==> config.mk <==
export PLATFORM = ihp-sg13g2
export DESIGN_NAME = dmem_arbiter_flat
export DESIGN_NICKNAME = d
export VERILOG_FILES = /design/src/rtl/dmem_arbiter_pkg.sv /design/src/rtl/dmem_arbiter_if.sv /design/src/rtl/dmem_arbiter_rr_arb2.sv /design/src/rtl/dmem_arbiter.sv /design/src/flat_wrapper.sv
export SDC_FILE = /design/constraint.sdc
export NUM_CORES = 1
export LEC_CHECK = 0
export ABC_AREA = 1
export BUFFER_PORTS_ARGS = -buffer_cell sg13g2_buf_2
export CAP_MARGIN = 40
export CORE_UTILIZATION = 39
export CTS_CLUSTER_SIZE = 6
export DETAILED_ROUTE_END_ITERATION = 7
export PLACE_DENSITY = 0.8
export SYNTH_ARGS = -nofsm -noshare
export SYNTH_HDL_FRONTEND = slang
export SYNTH_SLANG_ARGS = --single-unit
==> constraint.sdc <==
create_clock -name clk -period 1.9 [get_ports clk]
set_input_delay 0.38 -clock clk [delete_from_list [all_inputs] [get_ports clk]]
set_output_delay 0.38 -clock clk [all_outputs]
set_load 0.05 [all_outputs]
==> src/rtl/dmem_arbiter_pkg.sv <==
// Shared types and port-index constants for the two-port data-memory arbiter.
package dmem_arb_pkg;

   typedef enum logic [1:0] {
      S_IDLE   = 2'd0,
      S_ACCESS = 2'd1,
      S_RESP   = 2'd2
   } state_t;

   localparam logic PORT_CPU = 1'b0;
   localparam logic PORT_DMA = 1'b1;

endpackage

==> src/rtl/dmem_arbiter_if.sv <==
// Requester ports and memory-side bus of the data-memory arbiter.
interface dmem_arbiter_if #(
   parameter int ADDR_W = 8,
   parameter int DATA_W = 8
);
   logic              req0, req1;
   logic              we0, we1;
   logic [ADDR_W-1:0] addr0, addr1;
   logic [DATA_W-1:0] wdata0, wdata1;
   logic              ack0, ack1;
   logic [DATA_W-1:0] rdata0, rdata1;
   logic              err1;
   logic [ADDR_W-1:0] mem_addr;
   logic [DATA_W-1:0] mem_wdata;
   logic              mem_we;
   logic [DATA_W-1:0] mem_rdata;

   modport slave (
      input  req0, req1, we0, we1, addr0, addr1, wdata0, wdata1, mem_rdata,
      output ack0, ack1, rdata0, rdata1, err1, mem_addr, mem_wdata, mem_we
   );

   modport master (
      output req0, req1, we0, we1, addr0, addr1, wdata0, wdata1, mem_rdata,
      input  ack0, ack1, rdata0, rdata1, err1, mem_addr, mem_wdata, mem_we
   );
endinterface

==> src/rtl/dmem_arbiter_rr_arb2.sv <==
// Two-request round-robin picker: one-hot grant, contention goes to the port
// that did not win last time.
module rr_arb2 (
   input  logic [1:0] i_req,
   input  logic       i_last,
   output logic [1:0] o_gnt
);
   always_comb begin
      o_gnt = i_req;
      if (i_req == 2'b11) o_gnt = i_last ? 2'b01 : 2'b10;
   end
endmodule

==> src/rtl/dmem_arbiter.sv <==
// Two-port data-memory arbiter (IDLE -> ACCESS -> RESP), round-robin on contention.
// Define DMEM_ARB_WPROT_EN to block port-1 writes at or above PROT_BASE.
module dmem_arbiter
   import dmem_arb_pkg::*;
#(
   parameter int                ADDR_W    = 8,
   parameter int                DATA_W    = 8,
   parameter logic [ADDR_W-1:0] PROT_BASE = ADDR_W'(8'hF0)
) (
   input logic          clk,
   input logic          rst_n,
   dmem_arbiter_if.slave bus
);

   state_t            r_state, w_next;
   logic              r_last, r_win, r_we;
   logic [ADDR_W-1:0] r_addr;
   logic [DATA_W-1:0] r_wdata;
   logic [1:0]        w_req, w_gnt;
   logic              w_take, w_sel, w_blk;

   // The port just acked still holds req during RESP, so mask it there.
   always_comb begin
      w_req = {bus.req1, bus.req0};
      if (r_state == S_RESP)   w_req[r_win] = 1'b0;
      if (r_state == S_ACCESS) w_req = 2'b00;
   end

   rr_arb2 u_rr (
      .i_req  (w_req),
      .i_last (r_last),
      .o_gnt  (w_gnt)
   );

   assign w_take = |w_gnt;
   assign w_sel  = w_gnt[1];

   always_ff @(posedge clk or negedge rst_n) begin
      if (!rst_n) r_state <= S_IDLE;
      else        r_state <= w_next;
   end

   always_comb begin
      w_next = S_IDLE;
      case (r_state)
         S_IDLE:   w_next = w_take ? S_ACCESS : S_IDLE;
         S_ACCESS: w_next = S_RESP;
         S_RESP:   w_next = w_take ? S_ACCESS : S_IDLE;
         default:  w_next = S_IDLE;
      endcase
   end

   always_ff @(posedge clk or negedge rst_n) begin
      if (!rst_n) begin
         r_last  <= PORT_DMA;
         r_win   <= PORT_CPU;
         r_we    <= 1'b0;
         r_addr  <= '0;
         r_wdata <= '0;
      end else if (w_take) begin
         r_last  <= w_sel;
         r_win   <= w_sel;
         r_we    <= w_sel ? bus.we1    : bus.we0;
         r_addr  <= w_sel ? bus.addr1  : bus.addr0;
         r_wdata <= w_sel ? bus.wdata1 : bus.wdata0;
      end
   end

`ifdef DMEM_ARB_WPROT_EN
   logic r_prot;
   always_ff @(posedge clk or negedge rst_n) begin
      if (!rst_n)      r_prot <= 1'b0;
      else if (w_take) r_prot <= w_sel & bus.we1 & (bus.addr1 >= PROT_BASE);
   end
   assign w_blk = r_prot;
`else
   assign w_blk = 1'b0;
`endif

   always_comb begin
      bus.mem_addr  = r_addr;
      bus.mem_wdata = r_wdata;
      bus.mem_we    = 1'b0;
      bus.ack0      = 1'b0;
      bus.ack1      = 1'b0;
      bus.rdata0    = '0;
      bus.rdata1    = '0;
      bus.err1      = 1'b0;
      case (r_state)
         S_ACCESS: bus.mem_we = r_we & ~w_blk;
         S_RESP: begin
            if (r_win == PORT_DMA) begin
               bus.ack1   = 1'b1;
               bus.rdata1 = r_we ? '0 : bus.mem_rdata;
               bus.err1   = w_blk;
            end else begin
               bus.ack0   = 1'b1;
               bus.rdata0 = r_we ? '0 : bus.mem_rdata;
            end
         end
         default: ;
      endcase
   end

endmodule
==> src/flat_wrapper.sv <==
// flat-port wrapper written by rule: the top's interface ports become plain ports
module dmem_arbiter_flat import dmem_arb_pkg::*;
#(
   parameter int                ADDR_W    = 8,
   parameter int                DATA_W    = 8,
   parameter logic [ADDR_W-1:0] PROT_BASE = ADDR_W'(8'hF0)
)
  (clk, rst_n, bus_req0, bus_req1, bus_we0, bus_we1, bus_addr0, bus_addr1, bus_wdata0, bus_wdata1, bus_mem_rdata, bus_ack0, bus_ack1, bus_rdata0, bus_rdata1, bus_err1, bus_mem_addr, bus_mem_wdata, bus_mem_we);
  dmem_arbiter_if #(.ADDR_W(ADDR_W), .DATA_W(DATA_W)) bus_i ();
  input logic clk;
  input logic rst_n;
  input wire logic [$bits(bus_i.req0)-1:0] bus_req0;
  input wire logic [$bits(bus_i.req1)-1:0] bus_req1;
  input wire logic [$bits(bus_i.we0)-1:0] bus_we0;
  input wire logic [$bits(bus_i.we1)-1:0] bus_we1;
  input wire logic [$bits(bus_i.addr0)-1:0] bus_addr0;
  input wire logic [$bits(bus_i.addr1)-1:0] bus_addr1;
  input wire logic [$bits(bus_i.wdata0)-1:0] bus_wdata0;
  input wire logic [$bits(bus_i.wdata1)-1:0] bus_wdata1;
  input wire logic [$bits(bus_i.mem_rdata)-1:0] bus_mem_rdata;
  output wire logic [$bits(bus_i.ack0)-1:0] bus_ack0;
  output wire logic [$bits(bus_i.ack1)-1:0] bus_ack1;
  output wire logic [$bits(bus_i.rdata0)-1:0] bus_rdata0;
  output wire logic [$bits(bus_i.rdata1)-1:0] bus_rdata1;
  output wire logic [$bits(bus_i.err1)-1:0] bus_err1;
  output wire logic [$bits(bus_i.mem_addr)-1:0] bus_mem_addr;
  output wire logic [$bits(bus_i.mem_wdata)-1:0] bus_mem_wdata;
  output wire logic [$bits(bus_i.mem_we)-1:0] bus_mem_we;
  assign bus_i.req0 = bus_req0;
  assign bus_i.req1 = bus_req1;
  assign bus_i.we0 = bus_we0;
  assign bus_i.we1 = bus_we1;
  assign bus_i.addr0 = bus_addr0;
  assign bus_i.addr1 = bus_addr1;
  assign bus_i.wdata0 = bus_wdata0;
  assign bus_i.wdata1 = bus_wdata1;
  assign bus_i.mem_rdata = bus_mem_rdata;
  assign bus_ack0 = bus_i.ack0;
  assign bus_ack1 = bus_i.ack1;
  assign bus_rdata0 = bus_i.rdata0;
  assign bus_rdata1 = bus_i.rdata1;
  assign bus_err1 = bus_i.err1;
  assign bus_mem_addr = bus_i.mem_addr;
  assign bus_mem_wdata = bus_i.mem_wdata;
  assign bus_mem_we = bus_i.mem_we;
  dmem_arbiter #(.ADDR_W(ADDR_W), .DATA_W(DATA_W), .PROT_BASE(PROT_BASE)) u_core (.clk(clk), .rst_n(rst_n), .bus(bus_i));
endmodule
-- Yosys cells after proc, flatten, opt, wreduce, memory -nomap -nowiden
Index checks and enable logic that the tools add are counted.
- bits of input ports: 46
- register bits after elaboration: 21
- logic and storage cells: 38
- output and inout port bits: 36
- $lt $le $gt $ge: 2
- bitwise logic cells: 2
- multiplexer cells: 21
- equal/unequal tests: 3
- reduce and logical (&&, ||, !) cells: 4
- operators by type and width (operator ; count):
    8-bit 2-to-1 mux ; 7
    1-bit 2-to-1 mux ; 8
    2-bit 2-to-1 mux ; 4
    2-bit == test (second input constant) ; 2
    2-bit one-hot mux with 2 select lines ; 1
    2-bit OR reduction ; 2
    2-bit bitwise AND ; 1
    2-bit by 1-bit == test with 1-bit output (second input constant) ; 1
    2-bit zero test ; 1
    1-bit by 2-bit less-than comparator with 1-bit output (second input constant) ; 1
    2-bit inverter ; 1
    1-bit demux with 1-bit select ; 1
    1-bit >= comparator (second input constant) ; 1
    1-bit logical AND ; 1

-- Depth between registers and ports, before layout
Gate-level depths: netlist (run 1).
- word-level depth: 13
- depth in mapped cells: 10
- gate-level depth less buffers: 8

-- Modules after synthesis
A second synthesis (run 1) with hierarchy kept.
- cells, all modules: 147
- area, all modules: 2122.8 um^2
- by module, submodules not included (module ; times used ; area each (um^2) ; cells an instance ; seq. area each (um^2)):
    dmem_arbiter ; 1 ; 2064.8 ; 142 ; 1028.8
    rr_arb2 ; 1 ; 58.1 ; 5 ; 0.0

-- Worst setup path after synthesis (run 1)
Ideal clock, no wire load.
- kind: flip-flop to output port
- start point: reg u_core.r_we
- end point: out bus_rdata0[0]
- arrival: 0.953 ns
- required time: 1.520 ns
- cell stages (with the launch flop): 4
- path slack: 0.567 ns
- path through: dfrbpq_1 buf_1 buf_1 nor3_1
- cells in the longest elaborated chain, start to end: 3
- RTL lines (item ; line ; text):
    from (decl) ; dmem_arbiter.sv:16 ; logic r_last, r_win, r_we;
    from (signal assigned) ; dmem_arbiter.sv:63 ; r_we <= w_sel ? bus.we1 : bus.we0;
    8-bit 2-to-1 mux ; dmem_arbiter.sv:98 ; bus.rdata0 = r_we ? '0 : bus.mem_rdata;
    8-bit 2-to-1 mux ; dmem_arbiter.sv:92 ; if (r_win == PORT_DMA) begin
    8-bit 2-to-1 mux ; dmem_arbiter.sv:89 ; case (r_state)
    to (decl) ; flat_wrapper.sv:23 ; output wire logic [$bits(bus_i.rdata0)-1:0] bus_rdata0;
No other way between the ends.

-- Worst setup path after layout (run 1)
- start point: reg u_core.r_state[0]
- end point: out bus_rdata0[4]
- cells in the longest elaborated chain, start to end: 2
- RTL lines (item ; line ; text):
    from (decl) ; dmem_arbiter.sv:15 ; state_t r_state, w_next;
    from (signal assigned) ; dmem_arbiter.sv:40 ; else r_state <= w_next;
    2-bit == test ; dmem_arbiter.sv:89 ;
    8-bit 2-to-1 mux ; dmem_arbiter.sv:89 ;
No other way between the ends.

==> results of run 1 <==
==> path summary, 6_finish.rpt <==
| check | start | end | slack [ns] | depth (start not counted) |
|---|---|---|---|---|
| worst max-delay path | u_core.r_state[0] | bus_rdata0[4] | 0.48 | 5 |
| worst min-delay path | u_core.r_state[0] | u_core.r_state[0] | 0.28 | 1 |
| worst max register to register | u_core.r_state[0] | u_core.bus.mem_addr[4] | 0.73 | 10 |
| worst min register to register | u_core.r_state[0] | u_core.r_state[0] | 0.28 | 1 |
| max in group asynchronous | rst_n | u_core.bus.mem_addr[0] | 1.15 | 2 |
| min in group asynchronous | rst_n | u_core.bus.mem_addr[5] | 0.42 | 1 |
==> worst reg2reg max path, stage by stage, from the launching register on <==
cell and delay [ns]:
dfrbpq_1 0.20, inv_2 0.04, nand3_1 0.15, nand2_1 0.08, nand2_1 0.07, nand2_2 0.07
buf_1 0.13, inv_2 0.05, buf_1 0.14, nand3_1 0.08, nand2_1 0.06
==> registers in the layout, summed over array words and instances, names as in the netlist <==
name / flops
u_core.r_last: 1
u_core.bus.mem_wdata: 8
u_core.bus.mem_addr: 8
u_core.r_win: 1
u_core.r_we: 1
u_core.r_state: 2
==> kinds of logic after synthesis <==
kind of cell / synth area share [%]
simple gates: 36.5
buf+inv: 11.8
flops: 46.3
compound gates: 5.14
other cells: 0.327
==> layout by cell type, fill, tap and decap left out <==
cell	netlist	layout
nand2b_1	9	9
tielo	1	1
nand3_1	21	21
dfrbpq_1	21	21
a21oi_2	1	1
nand2_2	3	3
o21ai_1	2	2
nand2_1	37	37
a21oi_1	9	9
nor3_1	16	16
buf_2	3	80
inv_2	2	2
buf_1	3	15
buf_4	3	5
nor2_2	1	1
nor2b_1	9	9
inv_1	24	27
==> power by group <==
group / switching (mW) / internal [mW]
Clock: 0.102 / 0.102
Combinational: 0.708 / 0.292
Sequential: 0.0766 / 0.897
==> metal layers <==
metal	vias to the layer above	wire, um	part of all wire, %
Metal4	0	55	0.98
Metal3	14	2050	36
Metal5	-	0	0
Metal2	533	3530	63
Metal1	717	-	-
==> area by class of cell <==
cell class | count | area share (%)
Clock buffer | 5 | 2.40
Tie cell | 1 | 0.240
Inverter | 26 | 4.79
Sequential cell | 21 | 34.0
Multi-Input combinational cell | 108 | 30.5
Clock inverter | 3 | 0.539
Timing Repair Buffer | 95 | 27.5
==> cells in the mapped netlist, drive strengths merged <==
| cell type | number | area [um^2] |
|---|---|---|
| nor2b | 9 | 81.6 |
| tielo | 1 | 7.26 |
| dfrbpq | 21 | 1030 |
| nand3 | 21 | 191 |
| buf | 10 | 116 |
| nor2 | 1 | 10.9 |
| nand2b | 9 | 81.6 |
| nor3 | 16 | 145 |
| inv | 26 | 145 |
| a21oi | 10 | 96.2 |
| nand2 | 40 | 301 |
| o21ai | 2 | 18.1 |
==> key figures, run 1 <==
Die
  • Core Footprint: between 0.005 and 0.006 mm^2
  • Horiz. Die Dim: ~110 um
  • Tap cells: 0
  • Num ports: around 80
  • Site Rows: 19
  • Die Span Y: 110 um
  • DIE AREA: between 0.01 and 0.015 mm^2
  • Initial Util: a little over 40%

STA
  • Hold WS: 0.282 ns
  • FMAX: approximately 0.70 GHz
  • Fin. max-slew vios: 0
  • RSZ-0062 raised after global routing: no
  • Max-slew headroom: 90.3%
  • Max-fanout violation count: 0
  • Worst-margin pin slew: about 0.24 ns
  • Worst Skew: between 0.007 and 0.008 ns
  • Final setup violation count: 0
  • Setup ws final: 0.480 ns
  • Setup TNS: 0 ns
  • Period utilization: roughly three quarters
  • Post-layout minimum cycle time: ~1.4 ns
  • Final Hold Viols: 0

Yosys
  • Syn Nets: between 200 and 250
  • Post-Syn Area: between 0.002 and 0.0025 mm^2
  • Sequential area share after synthesis: between 40% and 50%
  • Synth cell types: 18
  • Total number of yosys warnings: 1
  • Mean Syn Cell Area: about 13 um^2
  • Cells after Synth: between 150 and 200
  • Synthesis-stage register bit count: 21

Global route
  • Initial antenna violation count: 0
  • GR Metal4 Demand/Resource: 0%
  • Vias in the first global route: 1322
  • Layer with the highest usage: Metal2
  • First-pass GRT wire length: ~8600 um
  • Maximum number of pins on one net before global-route repair: 9
  • GRT Total Usage: 6.46%
  • GR Layer Usage Metal2: 18.7%
  • Metal3 Use GR: 8.52%
  • Overflow after GRT: 0

Clock tree
  • CTS tree: done
  • Clock transition at path regs: approximately 0.050 ns
  • Post-CTS sizing: 0
  • Sink Count: 21
  • Postcts setup bufs: 0
  • Clock root buffer: buf_4
  • CTS buffer count: 5
  • Post-CTS Hold Fix Bufs: 0
  • Worst skew pair latency: ~0.19 ns
  • Max Buffers Root-to-Sink: 2
  • CTS HTree Levels: 2

Setup path
  • CP Data Arrival Time: about 1.0 ns
  • CP delay by family, top: buffers and inverters
  • Setup crit end kind: primary output
  • CP max FO: 8
  • Worst-path cell chain: inv_2 > nand3_1 > buf_1 > nor3_1 > buf_2
  • Crit start category: flip-flop
  • Crit-path max cell delay: ~0.20 ns
  • Crit-path slowest cell: dfrbpq_1
  • Crit path buf inv count: 3
  • CP required: 1.52 ns
  • Critical path class: flip-flop to primary output

Drt
  • Final wirelength: about 5600 um
  • ANT nets after route: 0
  • Via Count: between 1000 and 1500
  • Residual DRC: 0
  • Vias per cell: 4.88
  • Initial DRC count: 60
  • Drt pass-1 iters: 4
  • WL per Instance: ~22 um

Power
  • Power per cell area: around 720 mW/mm^2
  • Tot Pwr: 2.18 mW
  • Lkg Pwr: ~160 nW
  • Peak ir drop on the vdd network: about 0.0072 V

Layout
  • Fin cells: ~260
  • Layout cell share with drive strength beyond 1: a little over a third
  • Final Net Count: between 300 and 400
  • Number of fill cells: between 300 and 400
  • Final Util: between 50% and 60%
  • Post-route cell area: 0.00303 mm^2
  • Area growth syn-to-layout: 36.3%
  • Antenna Diode Count: 0
  • Storage cell area: ~0.0010 mm^2
  • Multi-input gate area: ~930 um^2

Placed design
  • Dpl cells: between 200 and 300
  • Post-DP Area: roughly 0.003 mm^2
  • Post-Place Setup Slack: 0.614 ns
  • GP Congestion: around 0.51
  • Dpl hpwl: 4810 um
  • Port bufs: 80

Outcome
  • Status: finished, final reports clean

Hold path
  • Worst hold path type: flip-flop to flip-flop

Run
  • Max-cap viol count: 0
Power figures use the tool's default switching activity.
==> inputs of run 2 (changes only) <==
--- a/config.mk
+++ b/config.mk
@@ -11,7 +11,7 @@
 export CORE_UTILIZATION = 39
 export CTS_CLUSTER_SIZE = 6
 export DETAILED_ROUTE_END_ITERATION = 7
-export PLACE_DENSITY = 0.8
+export PLACE_DENSITY = 0.82
 export SYNTH_ARGS = -nofsm -noshare
 export SYNTH_HDL_FRONTEND = slang
 export SYNTH_SLANG_ARGS = --single-unit
==> constraint.sdc (replaced) <==
create_clock -name clk -period 1.3 [get_ports clk]
set_input_delay 0.26 -clock clk [delete_from_list [all_inputs] [get_ports clk]]
set_output_delay 0.26 -clock clk [all_outputs]
set_load 0.05 [all_outputs]
==> key figures, run 2 (synthesis results as in run 1) <==
Hold path
  • Worst hold path type: input port to flip-flop
  • Hold path cells: 3

Placed design
  • Port bufs: 80
  • Dpl hpwl: between 4000 and 5000 um
  • Dpl cells: 252
  • GP Congestion: between 0.5 and 0.6

STA
  • RSZ-0062 raised after global routing: yes
  • FMAX: ~0.75 GHz
  • Setup ws final: -0.0402 ns
  • Max-slew headroom: around nine tenths
  • Worst Skew: around 0.0022 ns
  • Fin. max-slew vios: 0
  • Final setup violation count: 2
  • Period utilization: 103%
  • Worst-margin pin slew: 0.226 ns
  • Post-layout minimum cycle time: about 1.3 ns
  • Final Hold Viols: 0
  • Max-fanout violation count: 0

Clock tree
  • Post-CTS Hold Fix Bufs: 0
  • Worst skew pair latency: approximately 0.19 ns
  • Clock root buffer: buf_4
  • CTS buffer count: 5
  • Max Buffers Root-to-Sink: 2
  • Sink Count: 21
  • CTS HTree Levels: 2
  • CTS tree: done
  • Clock transition at path regs: about 0.040 ns

Die
  • Tap cells: 0
  • Num ports: between 80 and 90
  • Initial Util: between 40% and 50%
  • Die Span Y: about 110 um
  • Core Footprint: around 0.0054 mm^2
  • Site Rows: 19
  • DIE AREA: approximately 0.012 mm^2
  • Horiz. Die Dim: about 110 um

Layout
  • Fin cells: 264
  • Most common cell after layout, fill and taps aside: buf_2
  • Area growth syn-to-layout: 44.7%
  • Final Util: about three fifths
  • Layout cell share with drive strength beyond 1: 39.4%
  • Number of fill cells: about 310
  • Final Net Count: ~300
  • Antenna Diode Count: 0
  • Most frequent cells in the layout: 70 x buf_2, 37 x nand2_1, 27 x inv_1

Setup path
  • Critical path class: flip-flop to primary output
  • CP max FO: 5
  • Crit start category: flip-flop
  • Setup crit end kind: primary output
  • R2R depth: 9
  • CP required: around 1.0 ns
  • CP Data Arrival Time: ~1.1 ns

Drt
  • Residual DRC: 0
  • Metal2 wire length: ~3700 um
  • Via Count: 1306
  • Initial DRC count: 51
  • Final wirelength: between 6000 and 7000 um
  • Drt pass-1 iters: 4
  • ANT nets after route: 0
  • WL per Instance: between 20 and 25 um
  • DR WL Metal3: between 2000 and 2500 um
  • DR WL Metal4: 110 um
  • Vias per cell: just under 5

Global route
  • First-pass GRT wire length: roughly 8600 um
  • Vias in the first global route: 1264
  • Maximum number of pins on one net before global-route repair: 9
  • GRT Total Usage: under 10%
  • Overflow after GRT: 0
  • Initial antenna violation count: 0

Outcome
  • Failing checks: setup timing
  • Status: finished, violations left

Power
  • Lkg Pwr: between 150 and 200 nW
  • Power per cell area: between 1000 and 1500 mW/mm^2
  • Peak ir drop on the vdd network: approximately 0.0057 V

Run
  • Max-cap viol count: 0
-- run 2: cell types whose count changed in the layout (fill, tap and decap cells not counted) --
cell / previous run / this run
buf_2: 80 / 70
nor3_1: 16 / 9
buf_8: 0 / 1
buf_4: 5 / 19
nor3_2: 0 / 7
-- run 2: final timing paths --
kind,slack (ns),from,to
max in group asynchronous,0.70,rst_n,u_core.bus.mem_wdata[7]
min,0.24,bus_wdata0[4],u_core.bus.mem_wdata[4]
min reg2reg,0.29,u_core.bus.mem_addr[6],u_core.bus.mem_addr[6]
min in group asynchronous,0.31,rst_n,u_core.bus.mem_wdata[1]
max reg2reg,0.13,u_core.r_state[0],u_core.bus.mem_addr[5]
max,-0.04,u_core.r_state[0],bus_rdata1[5]
-- run 2: final cells by class --
type                       instances  area, um^2  area share (%)
inverter                          26         145            4.51
clock inverter                     3        16.3           0.508
multi-input combinational        108         976            30.3
timing repair buffer             100         971            30.2
tie                                1        7.26           0.226
sequential                        21        1030            32.0
clock buffer                       5        72.6            2.26
-- run 2: worst max-delay path, stage by stage, from the launching register on --
cell and delay, ns:
dfrbpq_1 0.21, inv_2 0.04, nand3_1 0.10, buf_2 0.11, buf_2 0.10, nor3_1 0.15
buf_4 0.18
-- run 2: stage by stage --
| step | power, mW | hold WS [ns] | setup WS (ns) | instance area (um^2) | setup TNS (ns) |
|---|---|---|---|---|---|
| after floorplan | 2.47 | 0.251 | 0.0871 | 2220 | 0 |
| after global placement | 2.89 | 0.262 | 0.193 | 2950 | 0 |
| after detailed placement | 2.91 | 0.264 | 0.160 | 2950 | 0 |
| after CTS | 3.21 | 0.233 | 0.0112 | 3070 | 0 |
| after global routing | 3.45 | 0.231 | -0.108 | 3220 | -0.564 |
| final | 3.26 | 0.241 | -0.0402 | 3220 | -0.0441 |
-- run 2: timing repair --
item | 4_1_cts | 5_1_grt
gates resized for setup | 5 | 22
setup buffers | 1 | 3
endpoints found under the setup margin | 6 | 10
pin swaps | 1 | 1
-- run 2: metal layers --
| metal | up-vias | track usage (%) | part of all wire [%] |
|---|---|---|---|
| Metal5 | - | 0 | 0 |
| Metal4 | 0 | 0 | 1.8 |
| Metal3 | 16 | 8.54 | 37 |
| Metal2 | 561 | 18.2 | 61 |
| Metal1 | 729 | - | - |
-- run 2: report_power, final --
group / internal (mW) / switching (mW)
Combinational: 0.470 / 1.07
Clock: 0.149 / 0.143
Sequential: 1.31 / 0.114
Total: 1.93 / 1.32
==> inputs of run 3 (changes only) <==
--- a/config.mk
+++ b/config.mk
@@ -11,7 +11,9 @@
 export CORE_UTILIZATION = 39
 export CTS_CLUSTER_SIZE = 6
 export DETAILED_ROUTE_END_ITERATION = 7
-export PLACE_DENSITY = 0.82
+export PLACE_DENSITY = 0.8
+export REMOVE_ABC_BUFFERS = 1
+export SETUP_SLACK_MARGIN = 0.3
 export SYNTH_ARGS = -nofsm -noshare
 export SYNTH_HDL_FRONTEND = slang
 export SYNTH_SLANG_ARGS = --single-unit
==> constraint.sdc (replaced) <==
create_clock -name clk -period 1.4 [get_ports clk]
set_input_delay 0.28 -clock clk [delete_from_list [all_inputs] [get_ports clk]]
set_output_delay 0.28 -clock clk [all_outputs]
set_load 0.05 [all_outputs]
==> key figures, run 3 (synthesis results as in run 1) <==
Clock tree
  • Clock transition at path regs: about 0.05 ns
  • Clock root buffer: buf_4
  • Worst skew pair latency: between 0.15 and 0.2 ns
  • CTS buffer count: 5
  • Sink Count: 21
  • CTS tree: done
  • CTS HTree Levels: 2
  • Max Buffers Root-to-Sink: 2

Setup path
  • Crit-path slowest cell: dfrbpq_2
  • Worst-path cell chain: inv_4 > nand3_1 > buf_8 > nor3_2 > buf_8
  • Crit-path max cell delay: approximately 0.20 ns
  • Crit-path most repeated cell: buf_8
  • Crit start category: flip-flop
  • Crit path buf inv count: 3
  • R2R setup slack: about 0.25 ns
  • CP required: around 1.1 ns
  • CP delay by family, top: buffers and inverters
  • Critical path class: flip-flop to primary output
  • CP Data Arrival Time: 0.96 ns
  • CP max FO: 8
  • Setup crit end kind: primary output

Placed design
  • Port bufs: 80
  • GP Congestion: around 0.5
  • Dpl hpwl: 4820 um

STA
  • FMAX: around 0.8 GHz
  • Hold WS: 0.256 ns
  • Post-layout minimum cycle time: 1.24 ns
  • Final Hold Viols: 0
  • Final setup violation count: 0
  • Worst Skew: about 0.0081 ns
  • Setup TNS: 0 ns
  • Max-fanout violation count: 0
  • Max-slew headroom: 91.3%
  • Fin. max-slew vios: 0
  • Worst-margin pin slew: 0.219 ns
  • RSZ-0062 raised after global routing: yes
  • Period utilization: around nine tenths

Global route
  • Maximum number of pins on one net before global-route repair: 9
  • GR Layer Usage Metal2: 20.3%
  • Overflow after GRT: 0
  • First-pass GRT wire length: 9600 um
  • Vias in the first global route: about 1400
  • Initial antenna violation count: 0
  • GR Metal4 Demand/Resource: 0%
  • Metal3 Use GR: around a tenth
  • GRT Total Usage: between 7 and 8%
  • Layer with the highest usage: Metal2

Power
  • Tot Pwr: approximately 3.4 mW
  • Logic gate share of total power: 52.8%
  • Sequential power share: roughly two fifths
  • Power per cell area: 931 mW/mm^2
  • Peak ir drop on the vdd network: ~0.016 V
  • Lkg Pwr: ~140 nW
  • Clock Power Share: 8.0%
  • Switching Share: 39.7%
  • Switching power: 1.36 mW
  • Internal power: 2.06 mW

Drt
  • Metal2 wire length: about 3900 um
  • ANT nets after route: 0
  • DR WL Metal4: approximately 60 um
  • DR WL Metal3: approximately 2700 um
  • Final wirelength: 6620 um
  • Initial DRC count: 100
  • Drt pass-1 iters: 4
  • WL per Instance: ~24 um
  • Via Count: 1353
  • Residual DRC: 0
  • Vias per cell: approximately 4.9

Layout
  • Most frequent cells in the layout: 69 x buf_2, 23 x inv_1, 21 x nand3_1, 21 x nand2_1, 20 x buf_8
  • Final Net Count: 319
  • Antenna Diode Count: 0
  • Most common cell after layout, fill and taps aside: buf_2
  • Layout cell share with drive strength beyond 1: 52.6%
  • Area growth syn-to-layout: 65.2%

Die
  • Core Footprint: 0.00538 mm^2
  • Die Span Y: ~110 um
  • Num ports: 82
  • Horiz. Die Dim: approximately 110 um
  • Initial Util: about 41%
  • DIE AREA: roughly 0.012 mm^2
  • Tap cells: 0
  • Site Rows: 19

Hold path
  • Worst hold path type: input port to flip-flop

Run
  • Max-cap viol count: 0

Outcome
  • Status: finished, final reports clean
[run 3: changes by cell type in the layout (fill, tap and decap cells not counted), sizes merged]
| cell | previous run | this run |
|---|---|---|
| buf | 105 | 115 |
[run 3: worst paths after layout]
kind | start | to | cells after the start
max | u_core.r_state[0] | bus_rdata0[4] | 5
min | bus_wdata0[6] | u_core.bus.mem_wdata[6] | 3
max reg2reg | u_core.r_state[0] | u_core.bus.mem_wdata[5] | 10
min reg2reg | u_core.bus.mem_addr[6] | u_core.bus.mem_addr[6] | 2
max in group asynchronous | rst_n | u_core.bus.mem_wdata[3] | 2
min in group asynchronous | rst_n | u_core.bus.mem_addr[1] | 1
[run 3: through the flow]
step	setup slack (ns)	instance area (um^2)	util, %	cells
global route	0.0984	3670	68.3	274
global placement	0.277	2940	54.7	251
CTS	0.204	3530	65.6	272
detailed placement	0.223	2940	54.7	251
finish	0.161	3670	68.3	274
floorplan	0.0919	2110	-	156
[run 3: power by group through the flow]
stage | Clock [mW] | Sequential, mW | Combinational, mW
2_1_floorplan | 0 | 1.70 | 0.519
3_3_place_gp | 0 | 1.32 | 1.36
3_5_place_dp | 0 | 1.33 | 1.38
4_1_cts | 0.279 | 1.33 | 1.68
5_1_grt | 0.309 | 1.36 | 1.93
6_report | 0.274 | 1.34 | 1.81
[run 3: per-layer routing]
layer / share of wire, % / vias up
Metal5: 0 / -
Metal1: - / 747
Metal4: 0.89 / 0
Metal2: 59 / 592
Metal3: 40 / 14
[run 3: tightest hold or removal path, delay by kind of cell]
kind	cells	cell delay [ns]
buffers and inverters	1	0.06
AND/OR/NAND/NOR	2	0.07
[run 3: layout make-up]
cell class | instances | area, um^2
repair buffers | 110 | 1310
tie cells | 1 | 7.26
fillers | 271 | 1710
inverters | 26 | 163
clock inverters | 3 | 16.3
multi-input cells | 108 | 1070
flip-flops and latches | 21 | 1030
clock buffers | 5 | 72.6
[run 3: what timing repair did]
action	4_1_cts	5_1_grt
hold buffers	0	0
resized for setup	69	28
setup buffers	13	2
setup endpoints to repair	31	38
pin swaps	6	13
